The PDK used here is ASAP7 with modified .lib files: the timing, capacitance and power values were changed, while the .lef, .gds and wire RC files are unchanged. All results below are for the modified .lib, and differ from what the original PDK gives.

<file path="config.mk">
export PLATFORM = asap7
export DESIGN_NAME = dac_sample_scheduler
export DESIGN_NICKNAME = d
export VERILOG_FILES = /design/src/rtl/dac_sample_scheduler.sv
export SDC_FILE = /design/constraint.sdc
export NUM_CORES = 1
export LEC_CHECK = 0
export BUFFER_PORTS_ARGS = -buffer_cell BUFx4_ASAP7_75t_R
export CAP_MARGIN = 25
export CORE_ASPECT_RATIO = 1.5
export CORE_MARGIN = 1.2
export CORE_UTILIZATION = 59
export CORNER = WC
export CTS_BUF_LIST = BUFx4_ASAP7_75t_R BUFx8_ASAP7_75t_R BUFx16f_ASAP7_75t_R
export DETAILED_ROUTE_END_ITERATION = 10
export PLACE_DENSITY_LB_ADDON = 0.12
export SLEW_MARGIN = 40
export SYNTH_ARGS = -nofsm -noshare
export SYNTH_HDL_FRONTEND = slang
export SYNTH_SLANG_ARGS = --single-unit
export WC_NLDM_LIB_FILES = /design/modified/asap7sc7p5t_AO_RVT_SS_nldm_211120.lib /design/modified/asap7sc7p5t_INVBUF_RVT_SS_nldm_220122.lib /design/modified/asap7sc7p5t_OA_RVT_SS_nldm_211120.lib /design/modified/asap7sc7p5t_SIMPLE_RVT_SS_nldm_211120.lib /design/modified/asap7sc7p5t_SEQ_RVT_SS_nldm_220123.lib
</file>
<file path="constraint.sdc">
# times in ps, capacitances in fF
create_clock -name clk -period 570 [get_ports clk]
set_input_delay 114 -clock clk [delete_from_list [all_inputs] [get_ports clk]]
set_output_delay 114 -clock clk [all_outputs]
set_load 0.5 [all_outputs]
</file>
<file path="src/rtl/dac_sample_scheduler.sv">
// Paces host PCM samples into the filter/DAC datapath: one sample every osr_i+1 cycles,
// with a small FIFO, priming, underrun, mute and enable sequencing.
module dac_sample_scheduler #(
    parameter int BW    = 16,
    parameter int DEPTH = 4,
    parameter int OSR_W = 8
) (
    input  logic                     clk,
    input  logic                     rst_i,
    input  logic                     en_i,
    input  logic                     mute_i,
    input  logic [OSR_W-1:0]         osr_i,
    input  logic [BW-1:0]            s_data_i,
    input  logic                     s_valid_i,
    output logic                     s_ready_o,
    output logic [BW-1:0]            dac_sample_o,
    output logic                     sample_tick_o,
    output logic                     underrun_o,
    output logic [$clog2(DEPTH):0]   level_o,
    output logic [1:0]               state_o
);
    localparam int PW = $clog2(DEPTH);
    localparam int LW = PW + 1;

    typedef enum logic [1:0] {IDLE = 2'd0, PRIME = 2'd1, RUN = 2'd2} state_t;

    state_t           state;
    logic [OSR_W-1:0] cnt;
    logic [BW-1:0]    mem [DEPTH];
    logic [PW-1:0]    wptr, rptr;
    logic             push, pop, slot, empty;

    assign s_ready_o = (level_o != LW'(DEPTH));
    assign empty     = (level_o == '0);
    assign push      = s_valid_i && s_ready_o;
    // A slot is abandoned when en_i drops in the same cycle.
    assign slot      = (state == RUN) && en_i && (cnt == '0);
    assign pop       = slot && !empty;
    assign state_o   = state;

    always_ff @(posedge clk) begin
        if (push && !rst_i)
            mem[wptr] <= s_data_i;
    end

    always_ff @(posedge clk) begin
        if (rst_i) begin
            state         <= IDLE;
            cnt           <= '0;
            wptr          <= '0;
            rptr          <= '0;
            level_o       <= '0;
            dac_sample_o  <= '0;
            sample_tick_o <= 1'b0;
            underrun_o    <= 1'b0;
        end else begin
            sample_tick_o <= 1'b0;
            underrun_o    <= 1'b0;

            if (push) wptr <= wptr + PW'(1);
            if (pop)  rptr <= rptr + PW'(1);
            case ({push, pop})
                2'b10:   level_o <= level_o + LW'(1);
                2'b01:   level_o <= level_o - LW'(1);
                default: ;
            endcase

            case (state)
                IDLE: begin
                    cnt          <= '0;
                    dac_sample_o <= '0;
                    if (en_i) state <= PRIME;
                end
                PRIME: begin
                    if (!en_i) begin
                        state        <= IDLE;
                        dac_sample_o <= '0;
                    end else if (level_o >= LW'(2)) begin
                        state <= RUN;
                        cnt   <= osr_i;
                    end
                end
                RUN: begin
                    if (!en_i) begin
                        state        <= IDLE;
                        cnt          <= '0;
                        dac_sample_o <= '0;
                    end else if (cnt == '0) begin
                        cnt <= osr_i;
                        if (!empty) begin
                            dac_sample_o  <= mute_i ? '0 : mem[rptr];
                            sample_tick_o <= 1'b1;
                        end else begin
                            if (mute_i) dac_sample_o <= '0;
                            underrun_o <= 1'b1;
                        end
                    end else begin
                        cnt <= cnt - OSR_W'(1);
                    end
                end
                default: begin
                    state        <= IDLE;
                    dac_sample_o <= '0;
                end
            endcase
        end
    end
endmodule
</file>
<file path="asap7_excerpts/config.mk">
# Some lines of asap7/config.mk
# A value set with ?= is a default, which the design's own settings replace.
export DONT_USE_CELLS          = *x1p*_ASAP7* *xp*_ASAP7*
export DONT_USE_CELLS          += SDF* ICG*
export IO_PLACER_H             ?= M4
export IO_PLACER_V             ?= M5
export MIN_ROUTING_LAYER       ?= M2
export MIN_CLK_ROUTING_LAYER   ?= M4
export MAX_ROUTING_LAYER       ?= M7
</file>
<file path="asap7_excerpts/tech.lef">
# Some lines of asap7/lef/asap7_tech_1x_201209.lef
LAYER M1
  TYPE ROUTING ;
  DIRECTION VERTICAL ;
  PITCH 0.036 ;
  WIDTH 0.018 ;
END M1
LAYER M2
  TYPE ROUTING ;
  DIRECTION HORIZONTAL ;
  WIDTH 0.018 ;
  PITCH 0.045 0.036 ;
END M2
LAYER M3
  TYPE ROUTING ;
  DIRECTION VERTICAL ;
  PITCH 0.036 ;
  WIDTH 0.018 ;
END M3
LAYER M4
  TYPE ROUTING ;
  DIRECTION HORIZONTAL ;
  PITCH 0.048 ;
  WIDTH 0.024 ;
END M4
LAYER M5
  TYPE ROUTING ;
  DIRECTION VERTICAL ;
  PITCH 0.048 ;
  WIDTH 0.024 ;
END M5
LAYER M6
  TYPE ROUTING ;
  DIRECTION HORIZONTAL ;
  PITCH 0.064 ;
  WIDTH 0.032 ;
END M6
LAYER M7
  TYPE ROUTING ;
  DIRECTION VERTICAL ;
  PITCH 0.064 ;
  WIDTH 0.032 ;
  TYPE ROUTING ;
  DIRECTION VERTICAL ;
END M7
# Some lines of asap7/lef/asap7sc7p5t_28_R_1x_220121a.lef
SITE asap7sc7p5t
  CLASS CORE ;
  SIZE 0.054 BY 0.270 ;
END asap7sc7p5t
</file>
<file path="asap7_excerpts/setRC.tcl">
# Some lines of asap7/setRC.tcl
# kohm/um and fF/um, for estimates until the routed wires are extracted.
set_layer_rc -layer M2 -resistance 4.62311E-02 -capacitance 1.84542E-01
set_layer_rc -layer M3 -resistance 3.63251E-02 -capacitance 1.53955E-01
set_layer_rc -layer M4 -resistance 2.03083E-02 -capacitance 1.89434E-01
set_layer_rc -layer M5 -resistance 1.93005E-02 -capacitance 1.71593E-01
set_layer_rc -layer M6 -resistance 1.18619E-02 -capacitance 1.76146E-01
set_layer_rc -layer M7 -resistance 1.25311E-02 -capacitance 1.47030E-01
set_wire_rc -signal -resistance 3.23151E-02 -capacitance 1.73323E-01
set_wire_rc -clock -resistance 5.13971E-02 -capacitance 1.44549E-01
</file>
<file path="asap7_excerpts/modified/cells.lib">
/* modified .lib (not the original values) */
/* An excerpt, not the whole library; the values are the modified ones that the flow read. Cells:
   for some kinds of gate, the type with the most instances after synthesis (run 1). It also covers
   part of the worst setup path after synthesis (run 1). Some of that path's arcs have their delay
   table, with only the index points near the path's slews and loads. Where several tables fit an
   arc's edges, the slowest sets its delay; tables that set no delay on this path are left out. The
   other tables are samples, cut to their first index points. All files have the units and
   conditions of the first. Other cells, attributes and tables are omitted. */
/* /design/modified/asap7sc7p5t_AO_RVT_SS_nldm_211120.lib (modified) */
library (asap7sc7p5t_AO_RVT_SS_nldm_211120) {
  delay_model : table_lookup;
  capacitive_load_unit (1,ff);
  leakage_power_unit : "1pW";
  time_unit : "1ps";
  voltage_unit : "1V";
  input_threshold_pct_fall : 50;
  input_threshold_pct_rise : 50;
  nom_voltage : 0.63;
  output_threshold_pct_fall : 50;
  output_threshold_pct_rise : 50;
  slew_lower_threshold_pct_fall : 10;
  slew_lower_threshold_pct_rise : 10;
  slew_upper_threshold_pct_fall : 90;
  slew_upper_threshold_pct_rise : 90;
  lu_table_template (delay_template_7x7_x1) {
    variable_1 : input_net_transition;
    variable_2 : total_output_net_capacitance;
  }
  power_lut_template (power_template_7x7_x1) {
    variable_1 : input_transition_time;
    variable_2 : total_output_net_capacitance;
  }
  cell (AO21x1_ASAP7_75t_R) {
    area : 0.08748;
    leakage_power () {
      value : 1547.7;
    }
    pin (Y) {
      direction : output;
      function : "(A1 * A2) + (B)";
      timing () {
        related_pin : "A1";
        timing_sense : positive_unate;
        timing_type : combinational;
        cell_rise (delay_template_7x7_x1) {
          index_1 ("5, 10, 20");
          index_2 ("0.72, 1.44");
          values ( \
            "21.3414, 25.8828", \
            "22.4336, 26.9776", \
            "24.5458, 29.0602" \
          );
        }
      }
      internal_power () {
        related_pin : "B";
        when : "(!A1 * !A2)";
        rise_power (power_template_7x7_x1) {
          index_1 ("5, 10");
          index_2 ("0.72, 1.44");
          values ( \
            "0.115594, 0.119386", \
            "0.112246, 0.116185" \
          );
        }
      }
    }
    pin (A1) {
      direction : input;
      capacitance : 0.42704;
      rise_capacitance : 0.42704;
      fall_capacitance : 0.42086;
    }
    pin (A2) {
      direction : input;
      capacitance : 0.438449;
      rise_capacitance : 0.438252;
      fall_capacitance : 0.438449;
    }
    pin (B) {
      direction : input;
      capacitance : 0.439187;
      rise_capacitance : 0.436033;
      fall_capacitance : 0.439187;
    }
  }
}
/* /design/modified/asap7sc7p5t_INVBUF_RVT_SS_nldm_220122.lib (modified) */
library (asap7sc7p5t_INVBUF_RVT_SS_nldm_211120) {
  lu_table_template (delay_template_7x7_x1) {
    variable_1 : input_net_transition;
    variable_2 : total_output_net_capacitance;
  }
  cell (BUFx2_ASAP7_75t_R) {
    area : 0.0729;
    leakage_power () {
      value : 2791.13;
    }
    pin (Y) {
      direction : output;
      function : "A";
      timing () {
        related_pin : "A";
        timing_sense : positive_unate;
        timing_type : combinational;
        cell_rise (delay_template_7x7_x1) {
          index_1 ("5, 10, 20");
          index_2 ("1.44, 2.88, 5.76");
          values ( \
            "23.1867, 28.2196, 37.3971", \
            "24.989, 30.0443, 39.1275", \
            "28.4021, 33.4119, 42.5979" \
          );
        }
      }
    }
    pin (A) {
      direction : input;
      capacitance : 0.420395;
      rise_capacitance : 0.420395;
      fall_capacitance : 0.420291;
    }
  }
  cell (INVx1_ASAP7_75t_R) {
    area : 0.04374;
    leakage_power () {
      value : 1173.88;
    }
    pin (Y) {
      direction : output;
      function : "!A";
      timing () {
        related_pin : "A";
        timing_sense : negative_unate;
        timing_type : combinational;
        cell_rise (delay_template_7x7_x1) {
          index_1 ("5, 10");
          index_2 ("0.72, 1.44");
          values ( \
            "14.1092, 20.7651", \
            "16.6218, 23.3236" \
          );
        }
      }
    }
    pin (A) {
      direction : input;
      capacitance : 0.526677;
      rise_capacitance : 0.526677;
      fall_capacitance : 0.526082;
    }
  }
}
/* /design/modified/asap7sc7p5t_OA_RVT_SS_nldm_211120.lib (modified) */
library (asap7sc7p5t_OA_RVT_SS_nldm_211120) {
  lu_table_template (delay_template_7x7_x1) {
    variable_1 : input_net_transition;
    variable_2 : total_output_net_capacitance;
  }
  cell (OA211x2_ASAP7_75t_R) {
    area : 0.11664;
    leakage_power () {
      value : 2334.51;
    }
    pin (Y) {
      direction : output;
      function : "(A1 * B * C) + (A2 * B * C)";
      timing () {
        related_pin : "A1";
        timing_sense : positive_unate;
        timing_type : combinational;
        cell_rise (delay_template_7x7_x1) {
          index_1 ("5, 10");
          index_2 ("1.44, 2.88, 5.76");
          values ( \
            "46.5357, 54.5608, 67.9943", \
            "48.2423, 56.2478, 69.6975" \
          );
        }
      }
    }
    pin (A1) {
      direction : input;
      capacitance : 0.502295;
      rise_capacitance : 0.49956;
      fall_capacitance : 0.502295;
    }
    pin (A2) {
      direction : input;
      capacitance : 0.534357;
      rise_capacitance : 0.534357;
      fall_capacitance : 0.533858;
    }
    pin (B) {
      direction : input;
      capacitance : 0.405086;
      rise_capacitance : 0.405086;
      fall_capacitance : 0.399528;
    }
    pin (C) {
      direction : input;
      capacitance : 0.416423;
      rise_capacitance : 0.416423;
      fall_capacitance : 0.408779;
    }
  }
}
/* /design/modified/asap7sc7p5t_SIMPLE_RVT_SS_nldm_211120.lib (modified) */
library (asap7sc7p5t_SIMPLE_RVT_SS_nldm_211120) {
  lu_table_template (delay_template_7x7_x1) {
    variable_1 : input_net_transition;
    variable_2 : total_output_net_capacitance;
  }
  power_lut_template (power_template_7x7_x1) {
    variable_1 : input_transition_time;
    variable_2 : total_output_net_capacitance;
  }
  cell (AND3x1_ASAP7_75t_R) {
    area : 0.08748;
    pin (Y) {
      direction : output;
      function : "(A * B * C)";
      timing () {
        related_pin : "C";
        timing_sense : positive_unate;
        timing_type : combinational;
        cell_rise (delay_template_7x7_x1) {
          index_1 ("40, 80");
          index_2 ("0.72, 1.44");
          values ( \
            "54.841, 62.6785", \
            "62.9638, 71.0209" \
          );
        }
      }
    }
    pin (A) {
      direction : input;
      capacitance : 0.471854;
      rise_capacitance : 0.47046;
      fall_capacitance : 0.471854;
    }
    pin (B) {
      direction : input;
      capacitance : 0.439574;
      rise_capacitance : 0.439574;
      fall_capacitance : 0.431706;
    }
    pin (C) {
      direction : input;
      capacitance : 0.438895;
      rise_capacitance : 0.438895;
      fall_capacitance : 0.429506;
    }
  }
  cell (AND4x1_ASAP7_75t_R) {
    area : 0.10206;
    leakage_power () {
      value : 2503.95;
    }
    pin (Y) {
      direction : output;
      function : "(A * B * C * D)";
    }
    pin (A) {
      direction : input;
      capacitance : 0.475632;
      rise_capacitance : 0.475067;
      fall_capacitance : 0.475632;
    }
    pin (B) {
      direction : input;
      capacitance : 0.439409;
      rise_capacitance : 0.439409;
      fall_capacitance : 0.431834;
    }
    pin (C) {
      direction : input;
      capacitance : 0.436286;
      rise_capacitance : 0.436286;
      fall_capacitance : 0.427392;
    }
    pin (D) {
      direction : input;
      capacitance : 0.452774;
      rise_capacitance : 0.452774;
      fall_capacitance : 0.44273;
    }
  }
  cell (AND5x2_ASAP7_75t_R) {
    area : 0.2916;
    pin (Y) {
      direction : output;
      function : "(A * B * C * D * E)";
      timing () {
        related_pin : "E";
        timing_sense : positive_unate;
        timing_type : combinational;
        cell_rise (delay_template_7x7_x1) {
          index_1 ("20, 40, 80");
          index_2 ("5.76, 11.52, 23.04");
          values ( \
            "102.845, 130.38, 180.904", \
            "108.043, 135.506, 186.082", \
            "116.257, 143.889, 194.459" \
          );
        }
      }
    }
    pin (A) {
      direction : input;
      capacitance : 0.8005;
      rise_capacitance : 0.798278;
      fall_capacitance : 0.8005;
    }
    pin (B) {
      direction : input;
      capacitance : 0.761189;
      rise_capacitance : 0.761189;
      fall_capacitance : 0.734635;
    }
    pin (C) {
      direction : input;
      capacitance : 0.784591;
      rise_capacitance : 0.784591;
      fall_capacitance : 0.757491;
    }
    pin (D) {
      direction : input;
      capacitance : 0.758507;
      rise_capacitance : 0.758507;
      fall_capacitance : 0.725118;
    }
    pin (E) {
      direction : input;
      capacitance : 0.74654;
      rise_capacitance : 0.74654;
      fall_capacitance : 0.713968;
    }
  }
  cell (NAND2x1_ASAP7_75t_R) {
    area : 0.08748;
    leakage_power () {
      value : 1427.86;
    }
    pin (Y) {
      direction : output;
      function : "(!A) + (!B)";
      timing () {
        related_pin : "A";
        timing_sense : negative_unate;
        timing_type : combinational;
        cell_rise (delay_template_7x7_x1) {
          index_1 ("5, 10");
          index_2 ("0.72, 1.44");
          values ( \
            "12.8318, 16.9005", \
            "14.2412, 18.345" \
          );
        }
      }
    }
    pin (A) {
      direction : input;
      capacitance : 0.758417;
      rise_capacitance : 0.758417;
      fall_capacitance : 0.731784;
    }
    pin (B) {
      direction : input;
      capacitance : 0.758044;
      rise_capacitance : 0.757969;
      fall_capacitance : 0.758044;
    }
  }
  cell (NOR2x1_ASAP7_75t_R) {
    area : 0.08748;
    leakage_power () {
      value : 2718.59;
    }
    pin (Y) {
      direction : output;
      function : "(!A * !B)";
      timing () {
        related_pin : "A";
        timing_sense : negative_unate;
        timing_type : combinational;
        cell_rise (delay_template_7x7_x1) {
          index_1 ("5, 10, 20");
          index_2 ("0.72, 1.44");
          values ( \
            "11.5741, 15.4337", \
            "12.9287, 16.817", \
            "15.2738, 19.1911" \
          );
        }
      }
      internal_power () {
        related_pin : "B";
        rise_power (power_template_7x7_x1) {
          index_1 ("5, 10, 20");
          index_2 ("0.72, 1.44, 2.88");
          values ( \
            "0.248898, 0.25252, 0.254509", \
            "0.242224, 0.246569, 0.250204", \
            "0.236841, 0.240375, 0.245802" \
          );
        }
      }
    }
    pin (A) {
      direction : input;
      capacitance : 0.695752;
      rise_capacitance : 0.675688;
      fall_capacitance : 0.695752;
    }
    pin (B) {
      direction : input;
      capacitance : 0.707184;
      rise_capacitance : 0.707184;
      fall_capacitance : 0.705909;
    }
  }
  cell (OR2x2_ASAP7_75t_R) {
    area : 0.08748;
    leakage_power () {
      value : 2999.78;
    }
    pin (Y) {
      direction : output;
      function : "(A) + (B)";
      timing () {
        related_pin : "A";
        timing_sense : positive_unate;
        timing_type : combinational;
        cell_rise (delay_template_7x7_x1) {
          index_1 ("5, 10, 20");
          index_2 ("1.44, 2.88, 5.76");
          values ( \
            "25.7096, 30.9391, 40.4042", \
            "27.5655, 32.7901, 42.2849", \
            "31.082, 36.2931, 45.7652" \
          );
        }
      }
    }
    pin (A) {
      direction : input;
      capacitance : 0.458843;
      rise_capacitance : 0.450704;
      fall_capacitance : 0.458843;
    }
    pin (B) {
      direction : input;
      capacitance : 0.472216;
      rise_capacitance : 0.472216;
      fall_capacitance : 0.471241;
    }
  }
  cell (XNOR2x1_ASAP7_75t_R) {
    area : 0.17496;
    pin (Y) {
      direction : output;
      function : "(A * B) + (!A * !B)";
      timing () {
        related_pin : "B";
        timing_sense : positive_unate;
        timing_type : combinational;
        when : "A";
        cell_rise (delay_template_7x7_x1) {
          index_1 ("10, 20, 40");
          index_2 ("0.72, 1.44");
          values ( \
            "31.5086, 35.0141", \
            "34.2375, 37.7412", \
            "39.4374, 42.903" \
          );
        }
      }
    }
    pin (A) {
      direction : input;
      capacitance : 1.03089;
      rise_capacitance : 1.02205;
      fall_capacitance : 1.03089;
    }
    pin (B) {
      direction : input;
      capacitance : 1.03742;
      rise_capacitance : 1.03316;
      fall_capacitance : 1.03742;
    }
  }
  cell (XNOR2x2_ASAP7_75t_R) {
    area : 0.16038;
    leakage_power () {
      value : 5247.94;
    }
    pin (Y) {
      direction : output;
      function : "(A * B) + (!A * !B)";
    }
    pin (A) {
      direction : input;
      capacitance : 0.667621;
      rise_capacitance : 0.667019;
      fall_capacitance : 0.667621;
    }
    pin (B) {
      direction : input;
      capacitance : 0.635505;
      rise_capacitance : 0.635505;
      fall_capacitance : 0.5725;
    }
  }
}
/* /design/modified/asap7sc7p5t_SEQ_RVT_SS_nldm_220123.lib (modified) */
library (asap7sc7p5t_SEQ_RVT_SS_nldm_220123) {
  lu_table_template (delay_template_7x7) {
    variable_1 : input_net_transition;
    variable_2 : total_output_net_capacitance;
  }
  power_lut_template (passive_power_template_7x1) {
    variable_1 : input_transition_time;
  }
  cell (DFFHQNx1_ASAP7_75t_R) {
    area : 0.2916;
    leakage_power () {
      value : 3746.41;
    }
    pin (QN) {
      direction : output;
      function : "IQN";
      timing () {
        related_pin : "CLK";
        timing_sense : non_unate;
        timing_type : rising_edge;
        cell_rise (delay_template_7x7) {
          index_1 ("5, 10");
          index_2 ("2.88, 5.76");
          values ( \
            "121.994, 150.916", \
            "124.471, 153.388" \
          );
        }
      }
    }
    pin (CLK) {
      direction : input;
      capacitance : 0.37071;
      rise_capacitance : 0.370651;
      fall_capacitance : 0.37071;
      internal_power () {
        when : "(!D * !QN)";
        fall_power (passive_power_template_7x1) {
          index_1 ("5, 10, 20");
          values ( \
            "0.528023, 0.525563, 0.520769" \
          );
        }
      }
    }
    pin (D) {
      direction : input;
      capacitance : 0.435523;
      rise_capacitance : 0.435523;
      fall_capacitance : 0.430485;
    }
    ff (IQN,IQNN) {
      clocked_on : "CLK";
      next_state : "!D";
    }
  }
}
</file>
# results with the modified .lib
== Yosys cells after proc, flatten, opt, wreduce, memory -nomap -nowiden ==
Memories as Yosys holds them, arrays and structs flattened. A register that Yosys moved wholly into a read port is not among the register bits.
Index checks and enable logic that the tools add are counted.
Word-level totals
  bits in registers: 35
  memory bits (writable): 64
  input port bits: 29
  output and inout port bits: 24
  logic and storage cells: 71
  memories: 1
Operators by class
  add/sub/neg operators: 5
  magnitude comparators: 1
  eq/ne operators: 13
  muxes and demuxes: 24
  bitwise operators: 3
  reduce and logical (&&, ||, !) cells: 16
Memories
  mem: depth 4, width 16, read ports 1, clocked after memory_dff 1, write ports 1, RTL line 29  | logic [BW-1:0] mem [DEPTH];
Operator list (count)
  16-bit 2-to-1 mux: 6
  8-bit 2-to-1 mux: 4
  16-bit one-hot mux with 2 select lines: 1
  8-bit one-hot mux with 3 select lines: 1
  2-bit 2-to-1 mux: 6
  2-bit != test, second input constant: 5
  3-bit AND reduction: 3
  8-bit logical NOT: 1
  8-bit by 1-bit subtractor with 8-bit output, second input constant: 1
  3-bit != test, second input constant: 2
  2-bit one-hot mux with 3 select lines: 1
  3-bit one-hot mux with 2 select lines: 1
  1-bit logical AND: 5
  2-bit by 1-bit adder with 2-bit output, second input constant: 2
  2-bit by 1-bit == test with 1-bit output, second input constant: 2
  2-bit == test, second input constant: 2
  1-bit 2-to-1 mux: 4
  4-bit != test, second input constant: 1
  4-bit OR reduction: 1
  3-bit by 1-bit adder with 3-bit output, second input constant: 1
  3-bit by 2-bit >= comparator with 1-bit output, second input constant: 1
  3-bit logical NOT: 1
  3-bit by 2-bit != test with 1-bit output, second input constant: 1
  1-bit NOT: 3
  5 further kinds: 6

== Logic depth before layout (Yosys ltp) ==
Gate-level depths: netlist (run 1).
  word-level depth: 6
  depth in mapped cells: 7
  depth with buffers taken out: 5

== Least setup slack after synthesis (run 1) ==
No wires, ideal clock.
  kind: register -> register
  start: register cnt[3]
  end: register (tool-made name)
  setup time: 39.6 ps
  arrival time: 470.6 ps
  data required time: 530.4 ps
  setup slack: 59.8 ps
  stages on the path, launching flop included: 6
  path buffers: 0
  period minus slack after synthesis: 510.2 ps
  path through: DFFHQNx1 > AND5x1 > AND5x2 > AND3x1 > XNOR2x1 > AND2x4
RTL lines
  start, declared: RTL line 28  | logic [OSR_W-1:0] cnt;
  start signal, assigned: RTL line 80  | cnt <= osr_i;
  start signal, assigned: RTL line 89  | cnt <= osr_i;
  start signal, assigned: RTL line 98  | cnt <= cnt - OSR_W'(1);

== Final worst setup path (run 1) ==
  start: register cnt[6]
  end: register rptr[1]
Between the ends
  cells in the longest elaborated chain, start to end: 3
Ends and longest elaborated chain
  8-bit logical NOT: RTL line 37  | assign slot = (state == RUN) && en_i && (cnt == '0);
  1-bit logical AND: RTL line 37
  1-bit logical AND: RTL line 38  | assign pop = slot && !empty;
  end signal, assigned: RTL line 61  | if (pop) rptr <= rptr + PW'(1);
  end, declared: RTL line 30  | logic [PW-1:0] wptr, rptr;
Every way passes these cells.
A chain may end at the register's enable or synchronous reset.

== Cells and area after synthesis (run 1), for the excerpt's cell types ==
Cells by type
  AO21x1: count 118, total area 10.323 um^2
  DFFHQNx1: count 101, total area 29.452 um^2
  NOR2x1: count 99, total area 8.661 um^2
  INVx1: count 64, total area 2.799 um^2
  BUFx2: count 33, total area 2.406 um^2
  NAND2x1: count 24, total area 2.100 um^2
  AND4x1: count 20, total area 2.041 um^2
  OA211x2: count 18, total area 2.100 um^2
  AND3x1: count 14, total area 1.225 um^2
  XNOR2x2: count 5, total area 0.802 um^2
  OR2x2: count 4, total area 0.350 um^2
  AND5x2: count 1, total area 0.292 um^2
  XNOR2x1: count 1, total area 0.175 um^2
  types not in the excerpt (24): count 62, total area 7.013 um^2
  total: count 564, total area 69.736 um^2

== Cell delays on the worst setup path before layout (run 1) ==
No wires, ideal clock.
Launch
  kind: register -> register
  launch clock arrival: 0.0 ps
Arcs
  DFFHQNx1: arc CLK->QN, edges rise->rise, slew at the input 0.0 ps, load capacitance 3.75 fF, cell delay 128.3 ps, arrival at the output 128.3 ps
  AND5x1: arc B->Y, edges rise->rise, slew at the input 96.5 ps, load capacitance 0.75 fF, cell delay 98.1 ps, arrival at the output 226.3 ps
  AND5x2: arc E->Y, edges rise->rise, slew at the input 36.3 ps, load capacitance 4.40 fF, cell delay 100.6 ps, arrival at the output 326.9 ps
  AND3x1: arc C->Y, edges rise->rise, slew at the input 61.1 ps, load capacitance 1.03 fF, cell delay 62.6 ps, arrival at the output 389.5 ps
  XNOR2x1: arc B->Y, edges rise->rise, slew at the input 33.6 ps, load capacitance 0.79 fF, cell delay 38.1 ps, arrival at the output 427.6 ps
  AND2x4: arc B->Y, edges rise->rise, slew at the input 34.7 ps, load capacitance 0.87 fF, cell delay 43.0 ps, arrival at the output 470.6 ps
At the end point
  arrival time: 470.6 ps
  data required time: 530.4 ps
  setup slack: 59.8 ps

# results with the modified .lib
==> metrics.cfg, run 1 <==
[global_route]
grtUsagem4_pct = 2.68
busiest_layer = M3
grt_use_total_pct = 8.49
overflow = 0
grt_pass1_wl_um = 1980
grt_pass1_vias = 4402
grt_max_degree = 33
gr-usage-m2_pct = 17.7
grt.m3_usage_pct = 18.1

[run]
cap_violations = 0

[timing]
setup-violations-final = 0
clock.fmax_ghz = 1.89
fin_setup_tns_ps = 0
hold_viol_final = 0
fin_skew_ps = 7.04
drv_slew = 0
rsz0062_at_grt = false
finalWorstSetupSlack_ps = 40.1
post-route-min-period_ps = 530
max_slew_margin_pct = 48.3
worst_pin_slew_ps = 165
post-route-period-util_pct = 93.0

[yosys]
syn_inst = 564
ys_warn_count = 1
synth_top_area_share_pct = 42.2
yosysUniqueCellTypes = 37
synth_nets = 593
yosys.area.top_type = DFFHQNx1
netlist_area_um2 = 69.7
syn_avg_cell_area_um2 = 0.124
synth-seq-area-share_pct = 42.2
synth_area_leaders = DFFHQNx1 (42%), AO21x1 (15%), NOR2x1 (12%), INVx1 (4.0%), BUFx2 (3.4%)
ys_ff_latch = 101

[floorplanning]
start_util_pct = 61.1
row_count = 48
ioPinCount = 53
coreArea_um2 = 114
die_x_um = 11.3
die_height_um = 15.7
dieArea_um2 = 177

[detailed_routing]
first_pass_iters = 3
vias = 4644
initialDrtViolationCount = 91
routed_wl_um = 1200
route.detailed.wl_per_inst_um = 1.70
drc = 0
viasPerCell = 6.59
antenna_left = 0

[clock_network]
cts_inserted_buffers = 9
cts_setup_buffers = 0
cts_tree = built
cts_hold_buf = 0
clk_path_buf_depth = 2
ctsResizeCount = 0
cts_max_level = 3
cts_sinks = 101
root_buffer = BUFx4
clk_pin_slew_worst_paths_ps = 39
clk_latency_ps = 87

[placement]
gp_congestion = 0.561
placed_cell_area_um2 = 76.3
port_buffers = 52
place_hpwl_um = 862
dp_worst_setup_slack_ps = 45.6

[finish]
final_area_um2 = 77.9
fill_cells = 635
diodes = 0
layout_common_cells = AO21x1 (118), DFFHQNx1 (100), NOR2x1 (99), INVx1 (64), BUFx4 (62)
nets = 633
syn_to_final_growth_pct = 11.6
layout_commonest_cell = AO21x1
drive_above_1_share_pct = 23.3

[setup_path]
startpoint_type = flop
path_max_fanout = 9
end_kind = flop
crit_required_ps = 632
worstSetupPathType = flop to flop
worstPathArrival_ps = 592

[outcome]
status = finished clean

[min_path]
min_path_type = input port to flop

[power_and_ir_drop]
p_per_area_nw_per_um2 = 6490
power.total_uw = 505
p_leak_uw = 1.38
peakVddDrop_mv = 1.69

==> power breakdown <==
part | internal [uW] | total (uW) | switching, uW
logic | 88.0 | 127 | 38.3
registers | 275 | 300 | 24.6
clock network | 30.7 | 77.7 | 46.9
total | 394 | 505 | 110
==> per-stage QoR <==
step | util, % | hold slack, ps | std cells
after floorplan | - | 114 | 564
after global placement | 66.8 | 117 | 689
after detailed placement | 66.8 | 116 | 689
after CTS | 68.3 | 50.7 | 705
after global routing | 68.3 | 45.9 | 705
final | 68.3 | 51.8 | 705
==> cells by family after synthesis <==
group / after synthesis / share of synthesized area (%)
xor gates and xnor gates: 6 / 1.40
AOI/OAI and AO/OA: 163 / 22.5
DFF: 101 / 42.2
and+or+nand+nor: 187 / 24.8
buffers and inverters: 107 / 9.09
==> flip-flops by register name (all words and copies together), names as in the netlist, named ones only <==
name	count
sample_tick_o	1
underrun_o	1
dac_sample_o	16
rptr	2
mem	64
cnt	8
level_o	3
state_o	2
wptr	2
==> area by class of cell <==
type,count,area (um2),area share [%]
multi-input combinational,356,33.9,43.6
sequential,101,29.5,37.9
timing repair buffer,69,6.97,8.95
inverter,67,3.06,3.93
tap,96,2.80,3.60
clock buffer,11,1.20,1.54
clock inverter,5,0.408,0.524
==> path summary, 6_finish.rpt <==
| kind | from | to | slack (ps) | depth (start not counted) |
|---|---|---|---|---|
| setup reg to reg | cnt[6] | rptr[1] | 40 | 5 |
| setup / recovery | cnt[6] | rptr[1] | 40 | 5 |
| hold / removal | s_data_i[6] | mem[0][6] | 52 | 2 |
| hold reg to reg | mem[3][2] | mem[3][2] | 117 | 2 |
==> layer usage <==
metal,wire length [um],vias to the layer above,part of all wire (%)
M1,-,1945,-
M7,0,-,0
M3,617,195,52
M6,0,0,0
M5,38,0,3.2
M4,94,37,7.9
M2,446,2467,37
==> cells in the mapped netlist, drive strengths merged <==
cell type	instances
AO221	2
NOR3	1
XNOR2	6
AND3	16
OR2	4
OR4	1
AO32	7
OA21	5
AND2	13
NAND2	24
AOI221	1
BUF	40
DFFHQN	101
OR3	3
NOR2	99
OA22	1
AO22	1
AO21	118
AOI21	3
INV	67
OAI21	7
OA211	18
AND4	24
AND5	2
==> critical path, stage by stage (launching register included) <==
cell and delay, ps:
DFFHQNx1 140, AND5x1 101, AND5x2 109, AND3x1 69
XNOR2x1 40, AND2x4 44
Note: power is estimated with default switching activity, not from simulation.
==> run 2, diff against run 1 <==
--- a/config.mk
+++ b/config.mk
@@ -5,11 +5,12 @@
 export SDC_FILE = /design/constraint.sdc
 export NUM_CORES = 1
 export LEC_CHECK = 0
+export ABC_AREA = 1
 export BUFFER_PORTS_ARGS = -buffer_cell BUFx4_ASAP7_75t_R
 export CAP_MARGIN = 25
 export CORE_ASPECT_RATIO = 1.5
 export CORE_MARGIN = 1.2
-export CORE_UTILIZATION = 59
+export CORE_UTILIZATION = 60
 export CORNER = WC
 export CTS_BUF_LIST = BUFx4_ASAP7_75t_R BUFx8_ASAP7_75t_R BUFx16f_ASAP7_75t_R
 export DETAILED_ROUTE_END_ITERATION = 10
# results with the modified .lib
==> run 2 against run 1 <==
  * Clock skew down 1.0 ps
  * Die area up 2.0%
  * Hold slack got worse by 5.4 ps
  * Final area up 5.1%
  * Flip-flop and latch count did not move
  * Critical path depth is 5 higher
  * Power shrank 8.5%
  * Critical endpoint is now mem[3][5]
==> metrics.cfg, run 2 <==
[clock_network]
cts_tree = built  ; unchanged
ctsResizeCount = 0  ; unchanged
clk_path_buf_depth = 2  ; unchanged
cts_inserted_buffers = 9  ; unchanged
clk_latency_ps = 87  ; about the same
root_buffer = BUFx4  ; unchanged
cts_max_level = 3  ; unchanged
cts_setup_buffers = 0  ; unchanged
cts_hold_buf = 0  ; unchanged
clk_pin_slew_worst_paths_ps = 39  ; about the same
cts_sinks = 101  ; unchanged

[yosys]
synthArstFlopShare_pct = 0  ; unchanged
yosys.area.top_type = DFFHQNx1  ; unchanged
yosysMostFrequentCell = DFFHQNx1  ; was AO21x1
synth-seq-area-share_pct = 40.6  ; was 42.2%
ys_warn_count = 1  ; unchanged
ys_ff_latch = 101  ; unchanged
synth_nets = 579  ; was 593
synth_commonest_cells = DFFHQNx1 (101), NAND2x1 (93), AOI21x1 (69)  ; was AO21x1 (118), DFFHQNx1 (101), NOR2x1 (99)
synth_flop_cell = DFFHQNx1  ; unchanged
synth_area_leaders = DFFHQNx1 (41%), NAND2x1 (11%), AOI21x1 (11%), NOR2x1 (8.2%), AO21x1 (7.5%)  ; was DFFHQNx1 (42%), AO21x1 (15%), NOR2x1 (12%), INVx1 (4.0%), BUFx2 (3.4%)
synth_top_area_share_pct = 40.6  ; was 42.2%
netlist_area_um2 = 72.6  ; was 69.7 um2
yosysUniqueCellTypes = 29  ; was 37
syn_inst = 550  ; was 564
syn_avg_cell_area_um2 = 0.132  ; was 0.124 um2

[detailed_routing]
wl_m2_um = 431  ; was 446 um
m3_length_um = 605  ; was 617 um
route.detailed.wl_per_inst_um = 1.64  ; was 1.70 um
routed_wl_um = 1150  ; was 1200 um
first_pass_iters = 3  ; unchanged
vias = 4459  ; was 4644
antenna_left = 0  ; unchanged
routed-wl-m4_um = 67  ; was 94 um
drc = 0  ; unchanged
viasPerCell = 6.39  ; was 6.59
initialDrtViolationCount = 65  ; was 91

[setup_path]
path_max_fanout = 14  ; was 9
end_kind = flop  ; unchanged
worstPathArrival_ps = 578  ; was 592 ps
startpoint_type = flop  ; unchanged
crit_required_ps = 631  ; was 632 ps
cp_slowest_cell = DFFHQNx1  ; unchanged
cpPeakStageDelay_ps = 158  ; was 140 ps
worstSetupPathType = flop to flop  ; unchanged
worstPathCellList = INVx5, NOR2x2, AOI21x1, INVx3, NOR2x2, NAND2x2, BUFx6f, BUFx6f, NAND2x1, OA21x2  ; was AND5x1, AND5x2, AND3x1, XNOR2x1, AND2x4

[floorplanning]
ioPinCount = 53  ; unchanged
coreArea_um2 = 118  ; was 114 um2
dieArea_um2 = 181  ; was 177 um2
die_x_um = 11.4  ; was 11.3 um
die_height_um = 15.9  ; was 15.7 um
row_count = 49  ; was 48
start_util_pct = 61.6  ; was 61.1%

[power_and_ir_drop]
peakVddDrop_mv = 1.72  ; was 1.69 mV
power.total_uw = 462  ; was 505 uW
p_per_area_nw_per_um2 = 5650  ; was 6490 nW/um2
p_leak_uw = 1.32  ; was 1.38 uW

[placement]
port_buffers = 52  ; unchanged
gp_congestion = 0.531  ; was 0.561
place_hpwl_um = 827  ; was 862 um

[finish]
nets = 624  ; was 633
largest_reg_flops = 64  ; unchanged
layout_commonest_cell = DFFHQNx1  ; was AO21x1
regMostFlops = mem  ; unchanged
reg_top3 = mem: 64 flops, dac_sample_o: 16 flops, cnt: 8 flops  ; unchanged
syn_to_final_growth_pct = 12.6  ; was 11.6%
layout_common_cells = DFFHQNx1 (100), NAND2x1 (93), AOI21x1 (69), NOR2x1 (68), BUFx4 (63)  ; was AO21x1 (118), DFFHQNx1 (100), NOR2x1 (99), INVx1 (64), BUFx4 (62)
drive_above_1_share_pct = 23.7  ; was 23.3%
diodes = 0  ; unchanged
fin_util_pct = 69.4  ; was 68.3%

[timing]
fin_skew_ps = 6.00  ; was 7.04 ps
fin_setup_tns_ps = 0  ; unchanged
post-route-period-util_pct = 90.7  ; was 93.0%
clock.fmax_ghz = 1.93  ; was 1.89 GHz
rsz0062_at_grt = false  ; unchanged
max_slew_margin_pct = 55.8  ; was 48.3%
setup-violations-final = 0  ; unchanged
worst_pin_slew_ps = 142  ; was 165 ps
post-route-min-period_ps = 517  ; was 530 ps
drv_slew = 0  ; unchanged
hold_viol_final = 0  ; unchanged

[outcome]
status = finished clean  ; unchanged

[global_route]
grt_use_total_pct = 8.28  ; was 8.49%
grt_max_degree = 34  ; was 33
overflow = 0  ; unchanged
grt_pass1_vias = 4516  ; was 4402
grt_pass1_wl_um = 1960  ; was 1980 um

[run]
cap_violations = 0  ; unchanged

[min_path]
min_path_type = input port to flop  ; unchanged

run 2: cell types whose count changed after synthesis, sizes merged, moves of 16 or more:
cell    delta
NAND2     +70
AOI21     +66
NOR2      -19
AO21      -56
INV       -25
OA21      +28
AOI211    +16
AND4      -24
OA211     -17
run 2: layer usage:
layer,track usage (%),part of all wire [%]
M2,17.1,38
M3,18.0,53
M4,1.89,5.8
M5,2.92,3.7
M6,0,0
M7,0,0
run 2: path summary, 6_finish.rpt:
path,from,end,slack [ps],depth (start not counted)
worst max-delay path,level_o[0],mem[3][5],53,10
worst min-delay path,osr_i[5],cnt[5],46,3
worst max register to register,level_o[0],mem[3][5],53,10
worst min register to register,mem[1][5],mem[1][5],94,1
run 2: worst max-delay path: cells and delay by family, from the launching register on:
| family | cells | cell delay [ps] |
|---|---|---|
| AO/OA/AOI/OAI | 2 | 82 |
| flip-flops | 1 | 158 |
| AND/OR/NAND/NOR | 4 | 86 |
| buffers and inverters | 4 | 157 |
run 2: through the flow:
stage	cell area, um2	setup slack (ps)	instances	hold WS [ps]
after floorplan	72.6	132	550	91.9
after global placement	78.9	73.8	677	94.0
after detailed placement	79.3	59.5	680	95.5
after CTS	81.5	55.9	696	43.3
after global routing	81.8	31.1	698	40.4
final	81.8	53.1	698	46.4
run 2: report_power, final:
| part | switching (uW) | internal [uW] |
|---|---|---|
| clock | 47.6 | 53.7 |
| combinational | 32.0 | 57.1 |
| sequential | 19.2 | 251 |
run 2: cell type report:
class | count | area [um2]
Multi-Input combinational cell | 375 | 38.3
Timing Repair Buffer | 66 | 6.91
Fill cell | 676 | 36.1
Clock inverter | 2 | 0.175
Tap cell | 98 | 2.86
Inverter | 42 | 2.06
Clock buffer | 14 | 2.08
Sequential cell | 101 | 29.5
run 2: cells by family after synthesis:
family          Yosys count  share of synthesized area [%]
flops                   101                           40.6
xor+xnor                  2                          0.442
simple gates            188                           24.3
buf+inv                  74                           6.77
compound gates          185                           27.9
